`config.mk`:
```
export PLATFORM = ihp-sg13g2
export DESIGN_NAME = reg_bank16_n
export DESIGN_NICKNAME = d
export VERILOG_FILES = /design/src/rtl/reg_bank16_n.sv
export SDC_FILE = /design/constraint.sdc
export NUM_CORES = 1
export LEC_CHECK = 0
export BUFFER_PORTS_ARGS = -buffer_cell sg13g2_buf_2
export CORE_MARGIN = 20
export CORE_UTILIZATION = 54
export CTS_CLUSTER_SIZE = 5
export DETAILED_ROUTE_END_ITERATION = 8
export PLACE_DENSITY_LB_ADDON = 0.08
export SLEW_MARGIN = 20
export SYNTH_ARGS = -nofsm -noshare
export SYNTH_HDL_FRONTEND = slang
export SYNTH_SLANG_ARGS = --single-unit
```
`constraint.sdc`:
```
create_clock -name clk_i -period 1.15 [get_ports clk_i]
set_clock_uncertainty 0.05 [all_clocks]
set_input_delay 0.0575 -clock clk_i [delete_from_list [all_inputs] [get_ports clk_i]]
set_output_delay 0.0575 -clock clk_i [all_outputs]
set_load 0.1 [all_outputs]
```
`src/rtl/reg_bank16_n.sv`:
```
// Sixteen-entry n-bit register bank with valid/ready write port and a one-entry-per-cycle clear sweep.
// Optional build macro REG_BANK_ZERO_LOCK_EN pins entry 0 to zero and marks it always valid.
module reg_bank16_n #(
    parameter int n       = 4,
    parameter int address = 4,
    parameter int m       = 16
) (
    input  logic               clk_i,
    input  logic               rst_ni,
    input  logic               we_i,
    input  logic [address-1:0] wr_addr_i,
    input  logic [n-1:0]       wr_data_i,
    output logic               wr_ready_o,
    input  logic               clr_i,
    output logic               busy_o,
    output logic [n-1:0]       data_o [0:m-1],
    output logic [m-1:0]       valid_o
);

    // state | meaning
    // IDLE  | accepting writes, sampling clr_i
    // CLEAR | sweeping entry cnt to zero, writes stalled
    typedef enum logic {IDLE, CLEAR} state_t;

    state_t             state;
    logic [address-1:0] cnt;
    logic               busy_q;
    logic [n-1:0]       mem [0:m-1];
    logic [m-1:0]       vld;

    assign wr_ready_o = (state == IDLE) && !clr_i;
    assign busy_o     = busy_q;

    always_ff @(posedge clk_i or negedge rst_ni) begin
        if (!rst_ni) begin
            state  <= IDLE;
            cnt    <= '0;
            busy_q <= 1'b0;
            vld    <= '0;
            for (int i = 0; i < m; i++) mem[i] <= '0;
        end else begin
            case (state)
                IDLE: begin
                    if (clr_i) begin
                        state  <= CLEAR;
                        cnt    <= '0;
                        busy_q <= 1'b1;
                    end else if (we_i && (int'(wr_addr_i) < m)) begin
                        // out-of-range addresses complete the handshake but land nowhere
                        mem[wr_addr_i] <= wr_data_i;
                        vld[wr_addr_i] <= 1'b1;
                    end
                end
                CLEAR: begin
                    mem[cnt] <= '0;
                    vld[cnt] <= 1'b0;
                    if (int'(cnt) == m - 1) begin
                        state  <= IDLE;
                        cnt    <= '0;
                        busy_q <= 1'b0;
                    end else begin
                        cnt <= cnt + 1'b1;
                    end
                end
                default: begin
                    state  <= IDLE;
                    cnt    <= '0;
                    busy_q <= 1'b0;
                end
            endcase
        end
    end

    always_comb begin
        for (int i = 0; i < m; i++) data_o[i] = mem[i];
        valid_o = vld;
`ifdef REG_BANK_ZERO_LOCK_EN
        // entry 0 reads as a constant zero that is always considered written
        data_o[0]  = '0;
        valid_o[0] = 1'b1;
`else
`endif
    end

endmodule

```
== Word level (Yosys, flattened, before mapping) ==
Cells that the tools add are included.

* Word-level logic and storage cells: 74
* Output and inout port bits: 82
* Input bits: 12
* Register bits after elaboration: 86

* Reductions and logical operators: 8
* Magnitude comparators: 8
* Mux-type cells: 24
* Bitwise logic cells: 8
* Add/sub/neg operators: 1
* Equal/unequal tests: 5

{| class="wikitable"
|+ Operator list
! kind !! count
|-
| 64-bit two-way mux || 2
|-
| 64-bit case mux with 2 select lines || 1
|-
| 64-bit AND || 1
|-
| 64-bit bitwise mux || 1
|-
| 64-bit NOT || 1
|-
| 4-bit demux with 4-bit select || 2
|-
| 16-bit two-way mux || 2
|-
| 16-bit case mux with 2 select lines || 1
|-
| 16-bit AND || 1
|-
| 4-bit two-way mux || 4
|-
| 16-bit NOT || 1
|-
| 16-bit OR || 1
|-
| 5-bit >= comparator, second input constant || 2
|-
| 4-bit by 5-bit less-than comparator with 1-bit output, second input constant || 2
|-
| 5-bit by 1-bit less-than comparator with 1-bit output, second input constant || 2
|-
| 4-bit NOT with 5-bit output || 2
|-
| 1-bit demux with 4-bit select || 2
|-
| 4-bit by 1-bit >= comparator with 1-bit output, second input constant || 2
|-
| 4-bit case mux with 2 select lines || 1
|-
| 1-bit two-way mux || 6
|-
| 2-bit != test, second input constant || 3
|-
| 1-bit logical AND || 5
|-
| 4-bit by 1-bit adder with 4-bit output, second input constant || 1
|-
| 4-bit by 1-bit == test with 1-bit output, second input constant || 1
|-
| other kinds (5) || 7
|}

== Depth between registers and ports, before layout ==
Gate-level depths: netlist of run 1.

* Depth after elaboration: 9
* Depth in mapped cells: 6
* Mapped depth without buffers: 4

== Worst setup path after synthesis of run 1 ==
No wires, ideal clock.

* Path type: register to register
* From: register state
* To: register mem (netlist bit data_o[36])
* Clock period less this slack: 1.503 ns
* Library setup time: 0.123 ns
* Stages on the path, launching flop included: 6
* Path slack: -0.353 ns
* Arrival: 1.330 ns
* Path buffers: 1
* Required time: 0.977 ns
* Path through: dfrbpq_1 > buf_8 > nor2_1 > nand4_1 > nand2_1 > o21ai_1

* Longest elaborated chain between the ends: 3
* Elaborated cells between the ends (all ways): 5

{| class="wikitable"
|+ Ends and longest elaborated chain
! what !! RTL line !! text
|-
| from (decl) || 25 || <nowiki>state_t state;</nowiki>
|-
| from (signal assigned) || 36 || <nowiki>state <= IDLE;</nowiki>
|-
| from (signal assigned) || 45 || <nowiki>state <= CLEAR;</nowiki>
|-
| from (signal assigned) || 58 || <nowiki>state <= IDLE;</nowiki>
|-
| 1-bit NOT || -- ||
|-
| 2-bit != test (no line) || -- ||
|-
| 2-bit AND reduction (no line) || -- ||
|-
| to (signal, indexed assignment) || 50 || <nowiki>mem[wr_addr_i] <= wr_data_i;</nowiki>
|-
| to (decl) || 28 || <nowiki>logic [n-1:0] mem [0:m-1];</nowiki>
|}

Parallel ways exist; a longest one is shown, timed or not.
A chain may end at the register's enable or synchronous reset.

== Worst setup path after layout of run 1 ==
* From: register state
* To: register mem (netlist bit data_o[57])

Same word-level chain as after synthesis.

==> run metrics, run 1 <==
CP arrival=1.22 ns; Overflow after GRT=0; GPL Wtd Cong=between 0.5 and 0.6; Post-Route Utilization=70.11%; sequential-to-total area share from yosys stat=59.57%; Net Count, Synth=408; Comb power frac=32.2%; Crit Path Category=flip-flop to flip-flop; post-DP HPWL=approximately 11000 µm; CTS tree=built; most common cell after layout, fill and taps aside=buf_2; PnR Total Power=10.29 mW; drt wl/cell=25.69 µm; Max-slew headroom=88.72%; vias in the first global route=3382; Die W=154.4 µm; diode count=0; synth warn=1; Global Route Usage Sum=8.302%; Final Max Slew Viols=0; nets@finish=~570; chip height=between 150 and 200 µm; total CTS buffers=17; Hold Crit Class=input pin to async pin; Sw Share=35.16%; Final Instance Area=0.008780 mm²; first-pass GRT wire length=22290 µm; Root Driver=buf_4; fmax=923.4 MHz; Int Power=6.671 mW; Core Rows=29; final std cells w/o fill=562; Cell Area, Placed=~0.008 mm²; failing checks=fanout limit; drt via density=~5.8; leakage=290.0 nW; FF-to-FF path depth=6; DR pass1 iterations=4; Syn Inst Count=around 400; average size of a mapped cell=17.86 µm²; # fillers=595; clock sink total=86; #FFs+latches synth=86; Die Area=around 0.024 mm²; Initial Utilization=56.48%; r2r setup slk=0.07 ns; Reg2Reg Launch Point=state; DRC=0; Max FO, Critical Path=7; Iter 0 DRT Violations=128; initial antenna violation count=0; period utilization=94.17%; pre-CTS WS=0.02570 ns; Clock Latency Late Sink=0.33 ns; io pins=94; r2r endpoint=data_o[57]; Final Setup Violations=0; switching pwr=approximately 3.6 mW; Inst Count DP=524; Peak VDD IR=15280 µV; startpoint types=flip-flop; share of post-route cells with drive strength above 1=28.29%; sequential share of power=49.8%; Clk pin slew, worst setup/hold paths=approximately 0.040 ns; Max H-tree Level=4; tap cells=0; max-fanout violation count=1; Core Footprint=0.01252 mm²; maximum clock path buffer count=2; Area growth, synth to finish=24.14%; port bufs=93; most frequent cells in the layout=106 x buf_2, 86 x dfrbpq_1, 82 x o21ai_1, 61 x nand2_1, 57 x inv_1; CP Capture Type=flip-flop; worst-margin pin slew=about 0.28 ns; DRT Wirelength=14440 µm; largest net degree at the start of global routing=17; status=finished with violations; number of routed nets with antenna violations=0; distinct cell type count of the synthesized netlist=31; WP data required=1.29 ns; Clk pwr share=between 10% and 20%; vias=3269; min cycle time layout=1.083 ns; cell area power density=~1200 mW/mm²; Synth Cell Area=0.007073 mm²; Final Hold Viols=0; Setup WS post-layout=0.06705 ns; max-cap violations=0
[power by group through the flow]
stage | logic [mW] | registers (mW) | clock network (mW)
after floorplan | 0.851 | 6.85 | 0
after global placement | 3.24 | 5.17 | 0
after detailed placement | 3.26 | 5.18 | 0
after CTS | 3.29 | 5.13 | 1.88
after global routing | 3.49 | 5.17 | 1.98
final | 3.32 | 5.13 | 1.85
[stage by stage]
step / TNS, ns / hold slack (ns)
final: 0 / 0.02070
after global routing: -0.008740 / 0.01111
after CTS: 0 / 0.009312
after detailed placement: 0 / 0.1862
after global placement: 0 / 0.1869
after floorplan: 0 / 0.09167
[routing by layer]
layer | vias to the layer above | global-route usage (%) | routed length (µm)
Metal1 | 1708 | - | -
Metal2 | 1498 | 20.73 | 7859
Metal3 | 63 | 13.01 | 6187
Metal4 | 0 | 0.4436 | 391
Metal5 | - | 0 | 0
[flip-flops by register name (all words and copies together), names as in the netlist]
| name | cells |
|---|---|
| valid_o | 16 |
| cnt | 4 |
| busy_o | 1 |
| data_o | 64 |
| state | 1 |
[timing repair]
action | in CTS | in global routing
endpoints found under the hold margin | 19 | 0
hold buffers | 6 | 0
setup buffers | 0 | 5
resized for setup | 1 | 10
setup endpoints to repair | 1 | 48
pin swaps | 0 | 7
[cells by family after synthesis]
kind of cell    synth area share [%]
buf+inv                        6.029
compound gates                 14.75
xor+xnor                      0.2052
simple gates                   19.45
flops                          59.57
[critical path: stages, from the launching register on]
cell and delay (ns):
dfrbpq_1 0.22, or2_2 0.18, buf_2 0.11, nor4_2 0.11
buf_2 0.13, nand2_1 0.07, o21ai_1 0.07
[layout make-up]
type	instances	area (µm²)	share of cell area (%)
multi-input cells	248	2446	27.86
clock inverters	10	54.43	0.6200
repair buffers	154	1419	16.16
clock buffers	17	391.9	4.464
inverters	47	255.8	2.914
flip-flops and latches	86	4213	47.99
[how the worst max path moves through the flow]
stage | start | slack (ns) | end | cells after the start
after floorplan | state | 0.02 | data_o[36] | 5
after global placement | clr_i | 0.06 | data_o[53] | 6
after detailed placement | clr_i | 0.03 | data_o[51] | 6
after CTS | state | 0.003 | wr_ready_o | 3
after global routing | cnt[2] | -0.004 | data_o[26] | 5
final | state | 0.07 | data_o[57] | 6
[cell usage after synthesis (all sizes together)]
cell | instances | area [µm²]
or2 | 2 | 18.14
nor3 | 8 | 123.4
or3 | 2 | 25.40
o21ai | 82 | 743.9
nand3 | 12 | 108.9
nand2 | 62 | 453.6
inv | 47 | 255.8
xnor2 | 1 | 14.52
and3 | 1 | 12.70
a22oi | 1 | 10.85
nand2b | 16 | 172.4
nand4 | 4 | 43.55
or4 | 1 | 14.52
and2 | 9 | 81.65
buf | 15 | 170.6
dfrbpq | 86 | 4213
a21oi | 7 | 85.28
nor2b | 4 | 39.92
nor2 | 9 | 68.95
a21o | 16 | 203.2
nand3b | 3 | 38.10
nor4 | 8 | 174.2
No activity file was read; power rests on OpenSTA's default activity.
==> inputs of run 2 (changes only) <==
Clock period 1.15 ns to 1.1 ns, I/O delays scaled along.
==> run 2 against run 1 <==
Compared with the run above:
- the run still ends with fanout limit unresolved
- routed wire length rose by 2.8%
- maximum frequency rose by 1.6%
- non-clock buffer count grew 25
- clock power grew 4%
- count of clock-buffer cells in the layout unchanged
- cell area is 2.7% higher
- die area unchanged
- via count up 4.0%
- power grew 5.0%
- sequential cell count stayed put
- combinational power increased by 6.3%
- critical endpoint is now data_o[3]
- highest routed layer unchanged
==> run metrics, run 2 (synthesis gave the netlist of run 1 again) <==
max FFs per register=64 (unchanged); nets@finish=591 (+4.4%); maximum clock path buffer count=2 (unchanged); clock sink total=86 (unchanged); chip height=154.4 µm (unchanged); Clock Latency Late Sink=0.33 ns (about the same); CP Capture Type=flip-flop; Peak VDD IR=18640 µV (+22%); vias in the first global route=3340 (-1.2%); Iter 0 DRT Violations=148 (+16%); DRT Wirelength=14840 µm (+2.8%); Post-Route Utilization=72.02% (+1.9 points); drt via density=5.790 (-0.45%); cell area power density=1198 mW/mm² (+2.2%); most common cell after layout, fill and taps aside=buf_2; failing checks=fanout limit; drt wl/cell=25.29 µm (-1.6%); max-cap violations=0 (unchanged); share of post-route cells with drive strength above 1=27.60% (-0.69 points); PnR Total Power=10.80 mW (+5.0%); # fillers=591 (-0.67%); wl on Metal2=8004 µm (+1.8%); leakage=277.7 nW (-4.2%); Final Setup Violations=0 (unchanged); most frequent cells in the layout=105 x buf_2, 85 x dfrbpq_1, 82 x o21ai_1, 60 x nand2_1; WP data required=1.27 ns (-0.02 ns); min cycle time layout=1.066 ns (-0.01698 ns); CTS tree=built; Global Route Usage Sum=8.461% (+0.16 points); Hold WS=0.03314 ns (+0.01244 ns); tap cells=0 (unchanged); io pins=94 (unchanged); fmax=938.1 MHz (+1.6%); status=finished with violations; highest metal used=Metal4; DRC=0 (unchanged); pre-CTS WS=0.02322 ns (-0.002483 ns); Die Area=0.02385 mm² (unchanged); number of routed nets with antenna violations=0 (unchanged); first-pass GRT wire length=22720 µm (+1.9%); Max H-tree Level=4 (unchanged); period utilization=96.91% (+2.7 points); Final Hold Viols=0 (unchanged); Core Rows=29 (unchanged); Root Driver=buf_4; CP arrival=1.24 ns (+0.02 ns); Clk pin slew, worst setup/hold paths=0.04 ns (about the same); Metal3 wire length=6480 µm (+4.7%); diode count=0 (unchanged); Setup WS post-layout=0.03403 ns (-0.03302 ns); Die W=154.4 µm (unchanged); GPL Wtd Cong=0.5075 (-1.1%); vias=3399 (+4.0%); Final Max Slew Viols=0 (unchanged); largest net degree at the start of global routing=17 (unchanged); Max-slew headroom=89.50% (+0.78 points); Hold Crit Class=input pin to flip-flop; initial antenna violation count=0 (unchanged); Crit Path Category=flip-flop to flip-flop; worst-margin pin slew=0.2633 ns (-0.01950 ns); startpoint types=flip-flop; accumulated negative setup slack=0 ns (unchanged); Max FO, Critical Path=6 (-1); max-fanout violation count=1 (unchanged); Area growth, synth to finish=27.53%; Metal4 wire len=358 µm (-8.4%); Initial Utilization=56.48% (unchanged); Overflow after GRT=0 (unchanged); Core Footprint=0.01252 mm² (unchanged); post-DP HPWL=11500 µm (+1.5%); port bufs=93 (unchanged); total CTS buffers=17 (unchanged); DR pass1 iterations=4 (unchanged)
[run 2: path summary, 6_finish.rpt]
check                           start          to  slack [ns]  depth (start not counted)
setup / recovery                state   data_o[3]        0.03                          6
hold / removal                  clr_i  valid_o[5]        0.03                          4
setup reg to reg                state   data_o[3]        0.03                          6
hold reg to reg            data_o[55]  data_o[55]        0.25                          2
max in group asynchronous      rst_ni  data_o[38]        0.35                          4
min in group asynchronous      rst_ni  data_o[14]        0.34                          3
[run 2: cell type report]
cell class                      instances  area [µm²]  share of cell area [%]
Sequential cell                        86        4215                   46.73
Multi-Input combinational cell        248        2453                   27.20
Timing Repair Buffer                  179        1649                   18.29
Clock buffer                           17       391.9                   4.345
Inverter                               47       255.8                   2.836
Clock inverter                         10       54.43                  0.6035
[run 2: repair_timing]
action | 4_1_cts | 5_1_grt
endpoints found under the hold margin | 25 | 0
setup endpoints to repair | 1 | 36
resized for setup | 1 | 10
setup buffers | 0 | 18
pin swaps | 0 | 10
hold buffers | 10 | 0
[run 2: where the power goes]
part / internal, mW / switching, mW
Clock: 1.12 / 0.799
Sequential: 5.10 / 0.253
Combinational: 0.780 / 2.75
Total: 7.00 / 3.80
[run 2: worst max-delay path, cell delays in order, from the launching register on]
cell      delay (ns)
dfrbpq_2        0.20
nand2b_2        0.16
buf_2           0.12
nor3_2          0.14
buf_2           0.13
and2_1          0.09
a21o_1          0.06
[run 2: metal layers]
layer	track usage [%]	vias up
Metal4	0.1350	0
Metal1	-	1754
Metal5	0	-
Metal2	21.79	1576
Metal3	13.00	69
[run 2: metrics by stage]
| stage | instances | cell area (µm²) |
|---|---|---|
| global route | 587 | 9019 |
| floorplan | 396 | 7082 |
| detailed placement | 532 | 8205 |
| finish | 587 | 9019 |
| CTS | 569 | 8820 |
| global placement | 532 | 8205 |
==> inputs of run 3 (changes only) <==
Settings changed: CORE_ASPECT_RATIO set to 1.4, CORE_MARGIN 20 to unset.
==> run 3 against run 2 <==
Compared with the run above:
- hold slack got worse by 0.011 ns
- clock power barely moved
- sequential share of layout area rose by 0.24 points
- sequential cell count did not move
- combinational power rose by 1%
- maximum frequency barely moved
- setup slack barely moved
- the flow still finishes with violations (fanout limit)
- count of clock-buffer cells in the layout did not move
- sequential power barely moved
==> run metrics, run 3 (synthesis gave the netlist of run 1 again) <==
drt wl/cell=25.28 µm (about the same); CP arrival=1.23 ns (about the same); Global Route Usage Sum=9.093% (+0.63 points); vias in the first global route=3317 (-0.69%); Hold WS=0.02260 ns (-0.01053 ns); family with the most delay on the worst path=simple AND/OR/NAND/NOR gates; initial antenna violation count=0 (unchanged); max-fanout violation count=1 (unchanged); Metal3 wire length=5995 µm (-7.5%); Area growth, synth to finish=26.89%; Final Instance Area=0.008974 mm² (-0.50%); min cycle time layout=1.066 ns (+0.0002931 ns); DRT Wirelength=14590 µm (-1.7%); Slowest Stage Delay on Critical Path=0.24 ns (+0.04 ns); Core Footprint=0.01270 mm² (+1.4%); max FFs per register=64 (unchanged); maximum clock path buffer count=2 (unchanged); Worst Setup SP=cnt[2]; total CTS buffers=17 (unchanged); io pins=94 (unchanged); Root Driver=buf_4; highest metal used=Metal4; clock sink total=86 (unchanged); drt via density=5.676 (-2.0%); failing checks=fanout limit; first-pass GRT wire length=22440 µm (-1.2%); startpoint types=flip-flop; Iter 0 DRT Violations=150 (+1.4%); share of post-route cells with drive strength above 1=30.85% (+3.3 points); Crit Path Category=flip-flop to flip-flop; most common cell after layout, fill and taps aside=buf_2; nets@finish=581 (-1.7%); DR pass1 iterations=4 (unchanged); CP bufs+invs=0 (-2); WP data required=1.27 ns (about the same); Reg2Reg Launch Point=cnt[2]; GPL Wtd Cong=0.5335 (+5.1%); CP Capture Type=flip-flop; Cell Chain, Critical Path=nor2_1 > nand4_1 > a21oi_2 > o21ai_1; status=finished with violations; wl on Metal2=8228 µm (+2.8%); Max FO, Critical Path=6 (unchanged); number of routed nets with antenna violations=0 (unchanged); most frequent cells in the layout=117 x buf_2, 85 x dfrbpq_1, 82 x o21ai_1, 60 x nand2_1, 57 x inv_1; chip height=170.4 µm (+10%); Inst Count DP=530 (-0.38%); DRC=0 (unchanged); tap cells=0 (unchanged); Core Rows=35 (+21%); fmax=937.9 MHz (about the same); Overflow after GRT=0 (unchanged); critical hold path startpoint=wr_addr_i[0]; Max H-tree Level=4 (unchanged); Cell Area, Placed=0.008237 mm² (+0.40%); slowest stage cell on the critical path=nand4_1; Max-slew headroom=88.83% (-0.67 points); max-cap violations=0 (unchanged); Final Setup Violations=0 (unchanged); Peak VDD IR=12760 µV (-32%); final std cells w/o fill=577 (-1.7%); CTS tree=built; Die W=131.7 µm (-15%); period utilization=96.93% (about the same); Clk pin slew, worst setup/hold paths=0.04 ns (about the same); Initial Utilization=55.69% (-0.79 points); vias=3275 (-3.6%); largest net degree at the start of global routing=17 (unchanged); RSZ-0062 raised after global routing=yes; PnR Total Power=10.85 mW (+0.47%); Final Hold Viols=0 (unchanged); post-DP HPWL=11270 µm (-2.0%); Die Area=0.02245 mm² (-5.9%); port bufs=93 (unchanged); Hold Crit Class=input pin to flip-flop; Clock Latency Late Sink=0.34 ns (about the same); Final Max Slew Viols=0 (unchanged); # fillers=614 (+3.9%); Metal4 wire len=365 µm (+2.0%); cell area power density=1209 mW/mm² (+0.98%); leakage=288.2 nW (+3.8%); worst-margin pin slew=0.2800 ns (+0.01669 ns); diode count=0 (unchanged)
## run 3: per-layer routing
metal,vias up,GRT usage (%)
Metal1,1741,-
Metal2,1465,24.57
Metal3,69,13.32
Metal4,0,0
Metal5,-,0
## run 3: worst reg2reg max path, stage by stage (launching register included)
cell and delay (ns):
dfrbpq_1 0.22, nor2_1 0.18, nand4_1 0.24, a21oi_2 0.17
o21ai_1 0.10
## run 3: timing repair
| action | in CTS | in global routing |
|---|---|---|
| pin swaps | 0 | 10 |
| setup buffers | 0 | 12 |
| hold buffers | 8 | 0 |
| gates resized for setup | 1 | 15 |
| endpoints found under the setup margin | 3 | 66 |
| hold endpoints to repair | 31 | 0 |
## run 3: report_power, final
part / internal [mW] / switching [mW]
Clock: 1.12 / 0.798
Sequential: 5.10 / 0.267
Combinational: 0.813 / 2.75
Total: 7.04 / 3.82
## run 3: worst paths after layout
kind                          endpoint  slack, ns  depth (start not counted)
setup / recovery            data_o[54]       0.03                          4
hold / removal             valid_o[11]       0.02                          4
setup reg to reg            data_o[54]       0.03                          4
hold reg to reg             data_o[28]       0.24                          2
max in group asynchronous    data_o[4]       0.35                          4
min in group asynchronous   data_o[44]       0.27                          2
## run 3: cell type report
cell class	instances	area, µm²	area share, %
multi-input cells	248	2455	27.36
repair buffers	169	1602	17.85
flip-flops and latches	86	4215	46.97
inverters	47	255.8	2.851
clock buffers	17	391.9	4.367
clock inverters	10	54.43	0.6066
## run 3: metrics by stage
step	setup WS, ns	TNS [ns]	utilization (%)
3_3_place_gp	0.04134	0	64.86
3_5_place_dp	-0.002153	-0.002153	64.86
2_1_floorplan	0.002547	0	-
4_1_cts	0.01006	0	69.44
6_report	0.03374	0	70.66
5_1_grt	-0.02901	-0.1235	70.66
